**src/rtl/insn_fetch_bus.sv**
```systemverilog
// insn_fetch_bus: instruction fetch unit that reads instruction words over a
// shared request/grant bus, with an optional zero-wait scratchpad path.
// Build option: define IFB_SPM_EN to enable the scratchpad (SPM) fetch path;
// without it every fetch goes over the bus and SpmRdData is ignored.
module insn_fetch_bus #(
    parameter int WORD_ADDR_W = 30,
    parameter int WORD_DATA_W = 32
) (
    input  logic                   clk,
    input  logic                   reset_,
    input  logic [WORD_ADDR_W-1:0] Addr,
    input  logic                   Req,
    input  logic                   Stall,
    input  logic                   Flush,
    output logic [WORD_DATA_W-1:0] Insn,
    output logic                   Busy,
    output logic                   BusReq_,
    input  logic                   BusGrnt_,
    output logic                   BusAs_,
    output logic [WORD_ADDR_W-1:0] BusAddr,
    output logic                   BusRw,
    input  logic [WORD_DATA_W-1:0] BusRdData,
    input  logic                   BusRdy_,
    output logic                   SpmAs_,
    input  logic [WORD_DATA_W-1:0] SpmRdData
);

    localparam logic [WORD_DATA_W-1:0] ISA_NOP = '0;
    localparam logic                   READ    = 1'b1;

    typedef enum logic [1:0] {
        IDLE   = 2'd0,
        REQ    = 2'd1,
        ACCESS = 2'd2,
        STALL  = 2'd3
    } state_t;

    state_t                   state_reg, state_next;
    logic                     bus_req_n_reg, bus_req_n_next;
    logic                     bus_as_n_reg, bus_as_n_next;
    logic [WORD_ADDR_W-1:0]   bus_addr_reg, bus_addr_next;
    logic [WORD_DATA_W-1:0]   rd_buf_reg, rd_buf_next;
    // Remembers a flush seen after the bus was granted, so the word that
    // eventually arrives is discarded even if Flush has since dropped.
    logic                     flush_pend_reg, flush_pend_next;

    logic                     spm_hit;
    logic [WORD_DATA_W-1:0]   spm_data;
    logic                     flushing;
    logic                     bus_start;

`ifdef IFB_SPM_EN
    // Upper address bits 3'b001 select the scratchpad window.
    assign spm_hit  = (Addr[WORD_ADDR_W-1 -: 3] == 3'b001);
    assign spm_data = SpmRdData;
`else
    logic unused_spm_rd_data;
    assign spm_hit            = 1'b0;
    assign spm_data           = ISA_NOP;
    assign unused_spm_rd_data = ^SpmRdData;
`endif

    assign flushing  = Flush | flush_pend_reg;
    assign bus_start = Req & ~Flush & ~spm_hit;

    // State register; reset aborts any transaction straight back to IDLE.
    always_ff @(posedge clk or negedge reset_) begin
        if (!reset_) begin
            state_reg <= IDLE;
        end else begin
            state_reg <= state_next;
        end
    end

    // Next-state logic; once granted, a transaction always runs to BusRdy_.
    always_comb begin
        state_next = state_reg;
        case (state_reg)
            IDLE: begin
                if (bus_start) begin
                    state_next = REQ;
                end
            end
            REQ: begin
                if (!BusGrnt_) begin
                    state_next = ACCESS;
                end else if (Flush) begin
                    state_next = IDLE;
                end
            end
            ACCESS: begin
                if (!BusRdy_) begin
                    state_next = (Stall && !flushing) ? STALL : IDLE;
                end
            end
            STALL: begin
                if (Flush || !Stall) begin
                    state_next = IDLE;
                end
            end
            default: state_next = IDLE;
        endcase
    end

    // Combinational outputs: fetched word mux, busy flag and SPM strobe.
    always_comb begin
        Insn   = ISA_NOP;
        Busy   = 1'b0;
        SpmAs_ = 1'b1;
        if (reset_) begin
            case (state_reg)
                IDLE: begin
                    if (Req && !Flush) begin
                        if (spm_hit) begin
                            SpmAs_ = 1'b0;
                            Insn   = spm_data;
                        end else begin
                            Busy = 1'b1;
                        end
                    end
                end
                REQ: begin
                    Busy = 1'b1;
                end
                ACCESS: begin
                    if (BusRdy_) begin
                        Busy = 1'b1;
                    end else if (!flushing) begin
                        Insn = BusRdData;
                    end
                end
                STALL: begin
                    if (!Flush) begin
                        Insn = rd_buf_reg;
                    end
                end
                default: ;
            endcase
        end
    end

    // Next values for the registered bus signals, read buffer and flush flag.
    always_comb begin
        bus_req_n_next  = bus_req_n_reg;
        bus_as_n_next   = 1'b1;
        bus_addr_next   = bus_addr_reg;
        rd_buf_next     = rd_buf_reg;
        flush_pend_next = flush_pend_reg;
        case (state_reg)
            IDLE: begin
                flush_pend_next = 1'b0;
                if (bus_start) begin
                    bus_req_n_next = 1'b0;
                    bus_addr_next  = Addr;
                end
            end
            REQ: begin
                if (!BusGrnt_) begin
                    bus_as_n_next   = 1'b0;
                    flush_pend_next = Flush;
                end else if (Flush) begin
                    bus_req_n_next = 1'b1;
                end
            end
            ACCESS: begin
                if (!BusRdy_) begin
                    rd_buf_next     = BusRdData;
                    bus_req_n_next  = 1'b1;
                    flush_pend_next = 1'b0;
                end else if (Flush) begin
                    flush_pend_next = 1'b1;
                end
            end
            STALL: ;
            default: ;
        endcase
    end

    // Registered bus-side state; reset releases the bus immediately.
    always_ff @(posedge clk or negedge reset_) begin
        if (!reset_) begin
            bus_req_n_reg  <= 1'b1;
            bus_as_n_reg   <= 1'b1;
            bus_addr_reg   <= '0;
            rd_buf_reg     <= ISA_NOP;
            flush_pend_reg <= 1'b0;
        end else begin
            bus_req_n_reg  <= bus_req_n_next;
            bus_as_n_reg   <= bus_as_n_next;
            bus_addr_reg   <= bus_addr_next;
            rd_buf_reg     <= rd_buf_next;
            flush_pend_reg <= flush_pend_next;
        end
    end

    assign BusReq_ = bus_req_n_reg;
    assign BusAs_  = bus_as_n_reg;
    assign BusAddr = bus_addr_reg;
    assign BusRw   = READ;

endmodule

```
**config.mk**
```make
export PLATFORM = ihp-sg13g2
export DESIGN_NAME = insn_fetch_bus
export DESIGN_NICKNAME = d
export VERILOG_FILES = /design/src/rtl/insn_fetch_bus.sv
export SDC_FILE = /design/constraint.sdc
export NUM_CORES = 1
export LEC_CHECK = 0
export ABC_AREA = 1
export BUFFER_PORTS_ARGS = -buffer_cell sg13g2_buf_1
export CAP_MARGIN = 0
export CORE_MARGIN = 25
export CORE_UTILIZATION = 30
export CTS_BUF_LIST = sg13g2_buf_16
export CTS_CLUSTER_DIAMETER = 100
export DETAILED_ROUTE_END_ITERATION = 6
export GPL_ROUTABILITY_DRIVEN = 0
export HOLD_SLACK_MARGIN = 0.08
export RECOVER_POWER = 25
export SLEW_MARGIN = 30
export SYNTH_ARGS = -nofsm -noshare
export SYNTH_HDL_FRONTEND = slang
export SYNTH_SLANG_ARGS = --single-unit
```
**constraint.sdc**
```tcl
create_clock -name clk -period 0.87 [get_ports clk]
set_input_delay 0.0435 -clock clk [delete_from_list [all_inputs] [get_ports clk]]
set_output_delay 0.0435 -clock clk [all_outputs]
set_load 0.02 [all_outputs]
```
==> metrics.log, run 1 <==
INFO  metric placement.io_buffers = around 130
INFO  metric worst-setup-path-type = reg2out
INFO  metric synthesis.area_per_instance = ~21 um2
INFO  metric post_layout_nonfiller_instances = slightly below 600
INFO  metric global_route.usage.metal2 = between 10% and 20%
INFO  metric vdd_drop_max = about 0.013 V
INFO  metric worstHoldPathType = in2reg
INFO  metric dieArea = between 30,000 and 40,000 um2
INFO  metric die_height = 194 um
INFO  metric drt-wirelength-per-cell = between 20 and 30 um
INFO  metric status = finished with violations
INFO  metric worstHoldEndpoint = state_reg[1]
INFO  metric post-place-cells = between 400 and 500
INFO  metric critical_path.endpoint_type = output pin
INFO  metric holdCritStartpoint = Stall
INFO  metric final_ant_viol_nets = 0
INFO  metric setup_total_negative_slack = -16.34 ns
INFO  metric rr_endpoint = state_reg[0]
INFO  metric synth.ff_latch_count = 67
INFO  metric cts.sinks = between 60 and 70
INFO  metric globalRoute.totalOverflow = 0
INFO  metric groute.layer.metal3.usage = under 10%
INFO  metric cts_max_level = 4
INFO  metric worst_setup_hold_path_clk_slew = 0.02 ns
INFO  metric cap_viol_max_count = 0
INFO  metric start_kind = flip-flop
INFO  metric max_reg_flops = 32
INFO  metric grt_pass1_vias = about 3,400
INFO  metric postRouteWirelength = 17.5 mm
INFO  metric yosysWarningCount = 1
INFO  metric worstSkewPairLatency = 0.21 ns
INFO  metric fin_total_pwr = approximately 15 mW
INFO  metric taps = 0
INFO  metric timing.final.ws_setup = -0.348 ns
INFO  metric maxSlewHeadroom = between 80% and 90%
INFO  metric top_level_ports = 168
INFO  metric drc_errors = 0
INFO  metric final_layout_size_suffix_gt1_share = 32.1%
INFO  metric areaGrowthSynthToFinish = 75.6%
INFO  metric cts-buffers-inserted = 17
INFO  metric grt_util_metal4 = 0.115%
INFO  metric worst_path_max_delay_cell = sg13g2_dfrbpq_2
INFO  metric clock_tree.buffer_depth = 2
INFO  metric insertedDiodeCount = 0
INFO  metric max_slew_vio_count = 0
INFO  metric worst-path-max-fanout = 5
INFO  metric finalCriticalPeriod = between 1 and 1.5 ns
INFO  metric drtPass1Iterations = 4
INFO  metric global_route.usage.total = between 5 and 6%
INFO  metric antenna_found_initial = 0
INFO  metric synth.lib_cells_used.distinct = 19
INFO  metric top_usage_layer = Metal2
INFO  metric power_density_of_the_placed_cells = 1350 nW/um2
INFO  metric crit_arrival = 1.17 ns
INFO  metric layout_worst_path_cycle_share = 140%
INFO  metric slew_of_the_pin_with_the_lowest_slew_margin = 0.256 ns
INFO  metric num-nets-final = 685
INFO  metric rsz0062_at_grt = yes
INFO  metric clock-root-buffer = sg13g2_buf_16
INFO  metric rr_worst_depth = 10
INFO  metric p_leak = 711 nW
INFO  metric max_fanout_violation_count = 1
INFO  metric synth-seq-area-share = 52.4%
INFO  metric hold_viol = 0
INFO  metric syn-cell-area = 6260 um2
INFO  metric rows = 37
INFO  metric synthCells = around 300
INFO  metric post_route_skew = slightly below 0.006 ns
INFO  metric avgViaCountPerCell = about 5.2
INFO  metric grt_max_degree = 17
INFO  metric regToRegStartpoint = state_reg[1]
INFO  metric setup_viol = 90
INFO  metric number_of_drc_markers_after_the_initial_detailed_route_iteration = 156
INFO  metric cp_cell_sequence = buf_8 > inv_8 > nor3_2 > buf_8 > buf_8 > nand2_2 > a21oi_2 > buf_8
INFO  metric global_route_wire_length_before_repair = 25.3 mm
INFO  metric fmax = around 820 MHz
INFO  metric final.fill_count = a little over 1,000
INFO  metric cts_tree = done
INFO  metric initial_util = a little under a third
INFO  metric fp.dieW = 194 um
INFO  metric worst-r2r-setup-slack = -0.22 ns
INFO  metric hold_depth = 5
INFO  metric core_area = roughly 20,000 um2
INFO  metric cpPeakStageDelay = around 0.20 ns
INFO  metric dp_hpwl = ~12 mm
INFO  metric required = 0.83 ns
INFO  metric violations = max-fanout violations, negative setup slack
INFO  metric num_vias = just over 3,000
INFO  metric crit_top_cell = sg13g2_buf_8
-- cell usage in the layout (no fill, tap or decap), types with 2 or more instances in the layout --
cell type	count
sg13g2_buf_8	61
sg13g2_nand2_1	12
sg13g2_dlygate4sd3_1	63
sg13g2_o21ai_1	3
sg13g2_dfrbpq_2	2
sg13g2_buf_2	12
sg13g2_buf_4	7
sg13g2_dfrbpq_1	65
sg13g2_nor2b_1	3
sg13g2_nand3_1	38
sg13g2_a21oi_2	33
sg13g2_mux2_1	62
sg13g2_nor2_2	7
sg13g2_buf_16	29
sg13g2_tiehi	2
sg13g2_nand2_2	36
sg13g2_inv_1	23
sg13g2_buf_1	132
-- routing by layer --
| layer | routed length, um | vias to the layer above |
|---|---|---|
| Metal1 | - | 1659 |
| Metal2 | 11000 | 1425 |
| Metal4 | 160 | 0 |
| Metal3 | 6310 | 22 |
| Metal5 | 0 | - |
-- stage by stage --
step	util, %	worst slack [ns]	hold slack [ns]	area (um2)
3_3_place_gp	38.2	-0.102	0.234	7690
3_5_place_dp	38.2	-0.177	0.236	7690
6_report	54.6	-0.348	0.161	11000
2_1_floorplan	-	0.0162	0.141	6270
4_1_cts	52.3	-0.310	0.136	10500
5_1_grt	54.6	-0.434	0.159	11000
-- cell usage after synthesis (all sizes together) --
master	number	area (um2)
nand3	38	345
nor2b	3	27.2
nor3	1	16.3
nand2	48	461
mux2	62	1120
inv	13	78.0
and2	1	9.07
nor2	7	58.1
buf	21	365
o21ai	3	27.2
dfrbpq	67	3280
a21oi	33	463
tiehi	1	7.26
-- worst max-delay path by stage --
stage,slack [ns],start,cells after the start,endpoint
3_3_place_gp,-0.10,state_reg[0],7,Insn[10]
6_report,-0.35,state_reg[1],8,Insn[20]
5_1_grt,-0.43,state_reg[1],8,Insn[29]
3_5_place_dp,-0.18,state_reg[0],8,Insn[25]
2_1_floorplan,0.02,state_reg[1],5,rd_buf_reg[0]
4_1_cts,-0.31,state_reg[0],8,Insn[5]
-- power by group --
group	total [mW]	switching (mW)	internal, mW
Sequential	6.80	0.549	6.25
Combinational	4.03	1.77	2.26
Clock	4.01	1.15	2.86
Total	14.8	3.47	11.4
-- worst max-delay path: cells and delay by family, from the launching register on --
kind,cells,cell delay (ns)
DFF,1,0.20
and+or+nand+nor,2,0.22
AOI/OAI and AO/OA,1,0.10
buffers and inverters,5,0.43
-- timing repair --
action	in CTS	in global routing
gates resized for setup	111	44
setup endpoints to repair	96	98
hold buffers	63	0
endpoints found under the hold margin	63	0
setup buffers	21	14
pin swaps	23	21
-- cells by family after synthesis --
group	count (synthesis)	synth area share [%]
buffers and inverters	34	7.07
and+or+nand+nor	98	14.6
muxes	62	18.0
DFF	67	52.4
AOI/OAI and AO/OA	36	7.82
other	1	0.116
-- final cells by class --
cell class	count	area (um2)	area share [%]
repair buffers	287	4180	38.0
multi-input cells	196	2580	23.5
flip-flops and latches	67	3290	29.9
clock inverters	13	70.8	0.643
clock buffers	17	771	7.01
inverters	13	90.7	0.825
tie cells	2	14.5	0.132
Power figures use the tool's default switching activity.
==> inputs of run 2 (changes only) <==
==> constraint.sdc (replaced) <==
create_clock -name clk -period 0.87 [get_ports clk]
set_input_delay 0.2175 -clock clk [delete_from_list [all_inputs] [get_ports clk]]
set_output_delay 0.2175 -clock clk [all_outputs]
set_load 0.02 [all_outputs]
==> run 2 against run 1 <==
Effect of this change:
- largest power group unchanged
- combinational power is 9.2% lower
- cell area fell by 11%
- wire length is 12% lower
- final cell count shrank 10%
- the flow still finishes with violations (max-fanout violations, negative setup slack)
- sequential share of layout area rose by 3.6 points
==> metrics.log, run 2 (same netlist as run 1, synthesis figures left out) <==
INFO  metric globalRoute.totalOverflow = 0 (unchanged)
INFO  metric worst-path-max-fanout = 8 (+3)
INFO  metric post_layout_nonfiller_instances = 534 (-10%)
INFO  metric final_ant_viol_nets = 0 (unchanged)
INFO  metric worst_setup_hold_path_clk_slew = 0.02 ns (about the same)
INFO  metric global_route.usage.total = 5.42% (-0.56 points)
INFO  metric max_reg_flops = 32 (unchanged)
INFO  metric core_area = 20,100 um2 (unchanged)
INFO  metric num_vias = 2,830 (-8.9%)
INFO  metric start_kind = flip-flop
INFO  metric crit_arrival = 1.15 ns (-0.02 ns)
INFO  metric areaGrowthSynthToFinish = 56.7%
INFO  metric cts_tree = done
INFO  metric drc_errors = 0 (unchanged)
INFO  metric mostFrequentLayoutCell = sg13g2_buf_1
INFO  metric number_of_drc_markers_after_the_initial_detailed_route_iteration = 149 (-4.5%)
INFO  metric drt-wirelength-per-cell = 28.7 um (-2.4%)
INFO  metric cts-buffers-inserted = 17 (unchanged)
INFO  metric final_layout_size_suffix_gt1_share = 35.0% (+2.9 points)
INFO  metric worstHoldPathType = in2reg
INFO  metric grt_max_degree = 17 (unchanged)
INFO  metric grt_pass1_vias = 3,091 (-8.3%)
INFO  metric grt_util_metal4 = 0% (-0.11 points)
INFO  metric finalCriticalPeriod = 1.37 ns (+0.147 ns)
INFO  metric layout_worst_path_cycle_share = 157% (+17 points)
INFO  metric initial_util = 31.1% (unchanged)
INFO  metric post-route-util = 48.7% (-5.9 points)
INFO  metric clock-root-buffer = sg13g2_buf_16
INFO  metric dieArea = 37,800 um2 (unchanged)
INFO  metric top_usage_layer = Metal2
INFO  metric hold_viol = 0 (unchanged)
INFO  metric timing.final.ws_setup = -0.495 ns (-0.147 ns)
INFO  metric clock_tree.buffer_depth = 2 (unchanged)
INFO  metric setup_viol = 98 (+8.9%)
INFO  metric cap_viol_max_count = 0 (unchanged)
INFO  metric worstSkewPairLatency = 0.22 ns (about the same)
INFO  metric vdd_drop_max = 0.0163 V (+24%)
INFO  metric rows = 37 (unchanged)
INFO  metric insertedDiodeCount = 0 (unchanged)
INFO  metric max_fanout_violation_count = 1 (unchanged)
INFO  metric top_level_ports = 168 (unchanged)
INFO  metric setup_total_negative_slack = -21.36 ns (-5.03 ns)
INFO  metric placement.io_buffers = 133 (unchanged)
INFO  metric rsz0062_at_grt = yes
INFO  metric slew_of_the_pin_with_the_lowest_slew_margin = 0.233 ns (-0.0231 ns)
INFO  metric num-nets-final = 624 (-8.9%)
INFO  metric global_route.usage.metal2 = 14.2% (-2.5 points)
INFO  metric cts.hold.buffers_added = 0 (-100%)
INFO  metric power_density_of_the_placed_cells = 1470 nW/um2 (+9.1%)
INFO  metric place_area = 7830 um2 (+1.8%)
INFO  metric taps = 0 (unchanged)
INFO  metric global_route_wire_length_before_repair = 22.9 mm (-9.2%)
INFO  metric dp_hpwl = 12.3 mm (-0.34%)
INFO  metric p_leak = 752 nW (+5.8%)
INFO  metric max_slew_vio_count = 0 (unchanged)
INFO  metric post-place-cells = 488 (+2.7%)
INFO  metric drtPass1Iterations = 4 (unchanged)
INFO  metric layout_common_cells = 137 x sg13g2_buf_1, 69 x sg13g2_buf_8, 65 x sg13g2_dfrbpq_1, 62 x sg13g2_mux2_1, 38 x sg13g2_nand3_1
INFO  metric fp.dieW = 194 um (unchanged)
INFO  metric cts_max_level = 4 (unchanged)
INFO  metric groute.layer.metal3.usage = 8.13% (+0.054 points)
INFO  metric die_height = 194 um (unchanged)
INFO  metric stdcell_area = 9810 um2 (-11%)
INFO  metric required = 0.65 ns (-0.18 ns)
INFO  metric post_route_skew = 0.0220 ns (+0.0160 ns)
INFO  metric violations = max-fanout violations, negative setup slack
INFO  metric critical_path.endpoint_type = output pin
INFO  metric antenna_found_initial = 0 (unchanged)
INFO  metric maxSlewHeadroom = 90.7% (+0.92 points)
INFO  metric cts.sinks = 67 (unchanged)
INFO  metric fmax = 733 MHz (-11%)
INFO  metric status = finished with violations
INFO  metric postRouteWirelength = 15.3 mm (-12%)
INFO  metric worst-setup-path-type = reg2out
INFO  metric avgViaCountPerCell = 5.30 (+1.5%)
==> run 2: cell types whose count changed in the layout (fill, tap and decap cells not counted), moves of 3 or more <==
cell / before / now
sg13g2_buf_1: 132 / 137
sg13g2_dlygate4sd3_1: 63 / 0
sg13g2_buf_16: 29 / 22
sg13g2_buf_8: 61 / 69
sg13g2_buf_4: 7 / 4
==> run 2: layout make-up <==
class	instances	area (um2)
clock buffer	17	771
tie	2	14.5
timing repair buffer	226	3010
sequential	67	3290
fill	1135	10300
clock inverter	13	70.8
multi-input combinational	196	2580
inverter	13	81.6
==> run 2: where the power goes <==
| group | internal [mW] | switching (mW) |
|---|---|---|
| Clock | 2.86 | 1.15 |
| Combinational | 2.02 | 1.64 |
| Sequential | 6.25 | 0.537 |
==> run 2: through the flow <==
step	hold slack (ns)	total power [mW]	setup WS, ns
2_1_floorplan	0.265	8.74	-0.105
3_3_place_gp	0.281	9.91	-0.347
3_5_place_dp	0.305	9.98	-0.374
4_1_cts	0.161	14.4	-0.507
5_1_grt	0.103	15.1	-0.637
6_report	0.183	14.4	-0.495
==> run 2: routing by layer <==
metal | share of wire [%] | wire [um]
Metal2 | 58 | 8940
Metal5 | 0 | 0
Metal3 | 41 | 6220
Metal4 | 0.92 | 141
==> run 2: what timing repair did <==
action,CTS,global route
setup buffers,7,12
pin swaps,23,26
setup endpoints to repair,98,100
gates resized for setup,86,45
==> run 2: worst paths after layout <==
kind                              start        endpoint  slack, ns  cells past startpoint
hold reg to reg                 BusReq_         BusReq_       0.30                      2
max in group asynchronous        reset_  rd_buf_reg[25]          0                      5
setup / recovery           state_reg[1]         Insn[3]      -0.50                      7
hold / removal                 Addr[21]     BusAddr[21]       0.18                      2
setup reg to reg           state_reg[1]   rd_buf_reg[8]      -0.21                      7
min in group asynchronous        reset_  rd_buf_reg[10]       0.52                      3
==> run 2: critical path, stage by stage, from the launching register on <==
cell	delay (ns)
sg13g2_dfrbpq_2	0.21
sg13g2_nand2_2	0.07
sg13g2_nor2_2	0.13
sg13g2_buf_8	0.13
sg13g2_buf_8	0.08
sg13g2_nand3_1	0.11
sg13g2_a21oi_2	0.11
sg13g2_buf_8	0.09
==> inputs of run 3 (changes only) <==
--- a/config.mk
+++ b/config.mk
@@ -5,7 +5,6 @@
 export SDC_FILE = /design/constraint.sdc
 export NUM_CORES = 1
 export LEC_CHECK = 0
-export ABC_AREA = 1
 export BUFFER_PORTS_ARGS = -buffer_cell sg13g2_buf_1
 export CAP_MARGIN = 0
 export CORE_MARGIN = 25
@@ -15,7 +14,7 @@
 export DETAILED_ROUTE_END_ITERATION = 6
 export GPL_ROUTABILITY_DRIVEN = 0
 export HOLD_SLACK_MARGIN = 0.08
-export RECOVER_POWER = 25
+export RECOVER_POWER = 50
 export SLEW_MARGIN = 30
 export SYNTH_ARGS = -nofsm -noshare
 export SYNTH_HDL_FRONTEND = slang
==> run 3 against run 2 <==
Effect of this change:
- the run still ends with max-fanout violations, negative setup slack unresolved
- critical endpoint is now Insn[7]
- sequential power is 0.9% lower
- worst setup slack improved by 0.18 ns
- fmax up 15%
- critical path type unchanged
==> metrics.log, run 3 <==
INFO  metric status = finished with violations
INFO  metric violations = max-fanout violations, negative setup slack
INFO  metric dominantRegCellSynth = sg13g2_dfrbpq_1
INFO  metric post_route_skew = 0.0125 ns (-0.00946 ns)
INFO  metric drtPass1Iterations = 4 (unchanged)
INFO  metric place_area = 7150 um2 (-8.7%)
INFO  metric start_kind = flip-flop
INFO  metric grt_max_degree = 17 (unchanged)
INFO  metric p_leak = 684 nW (-9.0%)
INFO  metric total_switching_power = 3.30 mW (-0.73%)
INFO  metric fin_total_pwr = 14.3 mW (-1.0%)
INFO  metric synthesis.area_per_instance = 22.5 um2 (+7.3%)
INFO  metric post_layout_nonfiller_instances = 462 (-13%)
INFO  metric syn-cell-area = 5660 um2 (-9.6%)
INFO  metric required = 0.65 ns (about the same)
INFO  metric final.fill_count = 1,051 (-7.4%)
INFO  metric rsz0062_at_grt = yes
INFO  metric avgViaCountPerCell = 5.37 (+1.3%)
INFO  metric layout_worst_path_cycle_share = 136% (-21 points)
INFO  metric critical_path.endpoint_type = output pin
INFO  metric hold_viol = 0 (unchanged)
INFO  metric insertedDiodeCount = 0 (unchanged)
INFO  metric power_density_of_the_placed_cells = 1720 nW/um2 (+17%)
INFO  metric seqCellArea = 3290 um2 (unchanged)
INFO  metric power_report.internal_total = 11.0 mW (-1.1%)
INFO  metric cap_viol_max_count = 0 (unchanged)
INFO  metric post-place-cells = 426 (-13%)
INFO  metric drc_errors = 0 (unchanged)
INFO  metric num_vias = 2,481 (-12%)
INFO  metric worst_setup_hold_path_clk_slew = 0.02 ns (about the same)
INFO  metric number_of_drc_markers_after_the_initial_detailed_route_iteration = 63 (-58%)
INFO  metric worst-path-max-fanout = 6 (-2)
INFO  metric crit_arrival = 0.96 ns (-0.19 ns)
INFO  metric max_slew_vio_count = 0 (unchanged)
INFO  metric layout_common_cells = 132 x sg13g2_buf_1, 65 x sg13g2_dfrbpq_1, 62 x sg13g2_mux2_1, 34 x sg13g2_buf_2, 33 x sg13g2_nor2_2
INFO  metric taps = 0 (unchanged)
INFO  metric global_route_wire_length_before_repair = 20.8 mm (-9.4%)
INFO  metric synth.lib_cells_used.distinct = 25 (+6)
INFO  metric yosysWarningCount = 1 (unchanged)
INFO  metric worst-setup-path-type = reg2out
INFO  metric power.clock.fraction = 27.9% (+0.2 points)
INFO  metric worstHoldPathType = in2reg
INFO  metric max_fanout_violation_count = 1 (unchanged)
INFO  metric cts_max_level = 4 (unchanged)
INFO  metric die_height = 187 um (-3.7%)
INFO  metric synth.ff_latch_count = 67 (unchanged)
INFO  metric maxSlewHeadroom = 91.7% (+1.0 points)
INFO  metric placement.setup.worst_slack = -0.268 ns (+0.106 ns)
INFO  metric core_area = 18,100 um2 (-10%)
INFO  metric grt_pass1_vias = 2,819 (-8.8%)
INFO  metric sequential_power_share = 47.0% (about the same)
INFO  metric slew_of_the_pin_with_the_lowest_slew_margin = 0.208 ns (-0.0252 ns)
INFO  metric setup_viol = 105 (+7.1%)
INFO  metric fp.dieW = 187 um (-3.7%)
INFO  metric timing.final.ws_setup = -0.312 ns (+0.183 ns)
INFO  metric rows = 35 (-5.4%)
INFO  metric vdd_drop_max = 0.0284 V (+75%)
INFO  metric finalCriticalPeriod = 1.18 ns (-0.183 ns)
INFO  metric postRouteWirelength = 13.9 mm (-9.2%)
INFO  metric synth_common_cells = 67 x sg13g2_dfrbpq_1, 62 x sg13g2_mux2_1, 34 x sg13g2_nor2_1
INFO  metric cts-buffers-inserted = 17 (unchanged)
INFO  metric netlist.top_cell.by_area = sg13g2_dfrbpq_1
INFO  metric combined_area_of_the_multi_input_logic_cells = 2110 um2 (-18%)
INFO  metric fmax = 846 MHz (+15%)
INFO  metric top_level_ports = 168 (unchanged)
INFO  metric num-nets-final = 552 (-12%)
INFO  metric initial_util = 31.3% (+0.17 points)
INFO  metric clock_tree.buffer_depth = 2 (unchanged)
INFO  metric globalRoute.totalOverflow = 0 (unchanged)
INFO  metric clock-root-buffer = sg13g2_buf_16
INFO  metric drt-wirelength-per-cell = 30.1 um (+5.0%)
INFO  metric synth-seq-area-share = 58.0% (+5.6 points)
INFO  metric comb_power_share = 25.1% (-0.2 points)
INFO  metric switching_share = 23.1% (+0.068 points)
INFO  metric stdcell_area = 8300 um2 (-15%)
INFO  metric most_common_cell_in_the_netlist = sg13g2_dfrbpq_1
INFO  metric mostFrequentLayoutCell = sg13g2_buf_1
INFO  metric synthCells = 251 (-16%)
INFO  metric synth.top_cell.area_share = 58.0% (+5.6 points)
INFO  metric global_route.usage.total = 5.32% (-0.10 points)
INFO  metric cts.sinks = 67 (unchanged)
INFO  metric antenna_found_initial = 0 (unchanged)
INFO  metric final_layout_size_suffix_gt1_share = 26.8% (-8.2 points)
INFO  metric setup_total_negative_slack = -13.09 ns (+8.27 ns)
INFO  metric worstSkewPairLatency = 0.22 ns (about the same)
INFO  metric cts_tree = done
INFO  metric netlist_top_cells_area = sg13g2_dfrbpq_1 58%, sg13g2_mux2_1 20%, sg13g2_a22oi_1 6.1%
INFO  metric areaGrowthSynthToFinish = 46.7%
INFO  metric placement.io_buffers = 133 (unchanged)
INFO  metric dieArea = 35,100 um2 (-7.2%)
INFO  metric final_ant_viol_nets = 0 (unchanged)
INFO  metric max_reg_flops = 32 (unchanged)
INFO  metric dp_hpwl = 11.3 mm (-8.8%)
## run 3: final cells by class
| type | instances | area share [%] |
|---|---|---|
| clock buffer | 17 | 9.29 |
| clock inverter | 13 | 0.852 |
| inverter | 7 | 0.481 |
| multi-input combinational | 155 | 25.4 |
| sequential | 67 | 39.6 |
| tie | 2 | 0.175 |
| timing repair buffer | 201 | 24.2 |
## run 3: critical path: stages, from the launching register on
cell and delay [ns]:
sg13g2_dfrbpq_1 0.18, sg13g2_nor3_2 0.11, sg13g2_buf_4 0.14, sg13g2_buf_1 0.09, sg13g2_a22oi_1 0.08, sg13g2_nor2_2 0.06, sg13g2_buf_2 0.10
## run 3: kinds of logic (layout without fill, tap and decap cells)
family                 count (synthesis)  in the layout  share of synthesized area (%)
AO/OA/AOI/OAI                         46             46                           8.61
other                                  1              2                          0.128
buffers and inverters                 28            238                           6.57
multiplexers                          62             62                           19.9
flip-flops                            67             67                           58.0
AND/OR/NAND/NOR                       47             47                           6.80
## run 3: what timing repair did
action | CTS | global route
hold buffers | 0 | 0
pin swaps | 8 | 0
setup buffers | 5 | 1
setup endpoints to repair | 93 | 101
resized for setup | 49 | 8
## run 3: path summary, 6_finish.rpt
kind / start / endpoint / slack (ns) / depth (start not counted)
worst min-delay path: Addr[15] / BusAddr[15] / 0.19 / 2
max in group asynchronous: reset_ / BusAddr[7] / -0.01 / 4
min in group asynchronous: reset_ / rd_buf_reg[9] / 0.36 / 2
worst max register to register: state_reg[0] / flush_pend_reg / -0.11 / 7
worst min register to register: BusAddr[15] / BusAddr[15] / 0.31 / 1
worst max-delay path: flush_pend_reg / Insn[7] / -0.31 / 6
## run 3: routing by layer
metal | routed length (um) | up-vias | track usage (%)
Metal2 | 7550 | 1093 | 12.9
Metal4 | 134 | 0 | 0
Metal1 | - | 1362 | -
Metal5 | 0 | - | 0
Metal3 | 6210 | 26 | 8.83
## run 3: power groups by stage
| stage | registers (mW) | clock network, mW | logic [mW] |
|---|---|---|---|
| after floorplan | 7.04 | 0 | 1.95 |
| final | 6.72 | 3.99 | 3.59 |
| after global placement | 6.71 | 0 | 3.38 |
| after detailed placement | 6.75 | 0 | 3.44 |
| after CTS | 6.74 | 4.08 | 3.59 |
| after global routing | 6.85 | 4.20 | 3.90 |
## run 3: through the flow
stage,hold WS (ns),utilization [%]
floorplan,0.277,-
global placement,0.300,39.5
detailed placement,0.299,39.5
CTS,0.177,45.5
global route,0.149,45.9
finish,0.191,45.9
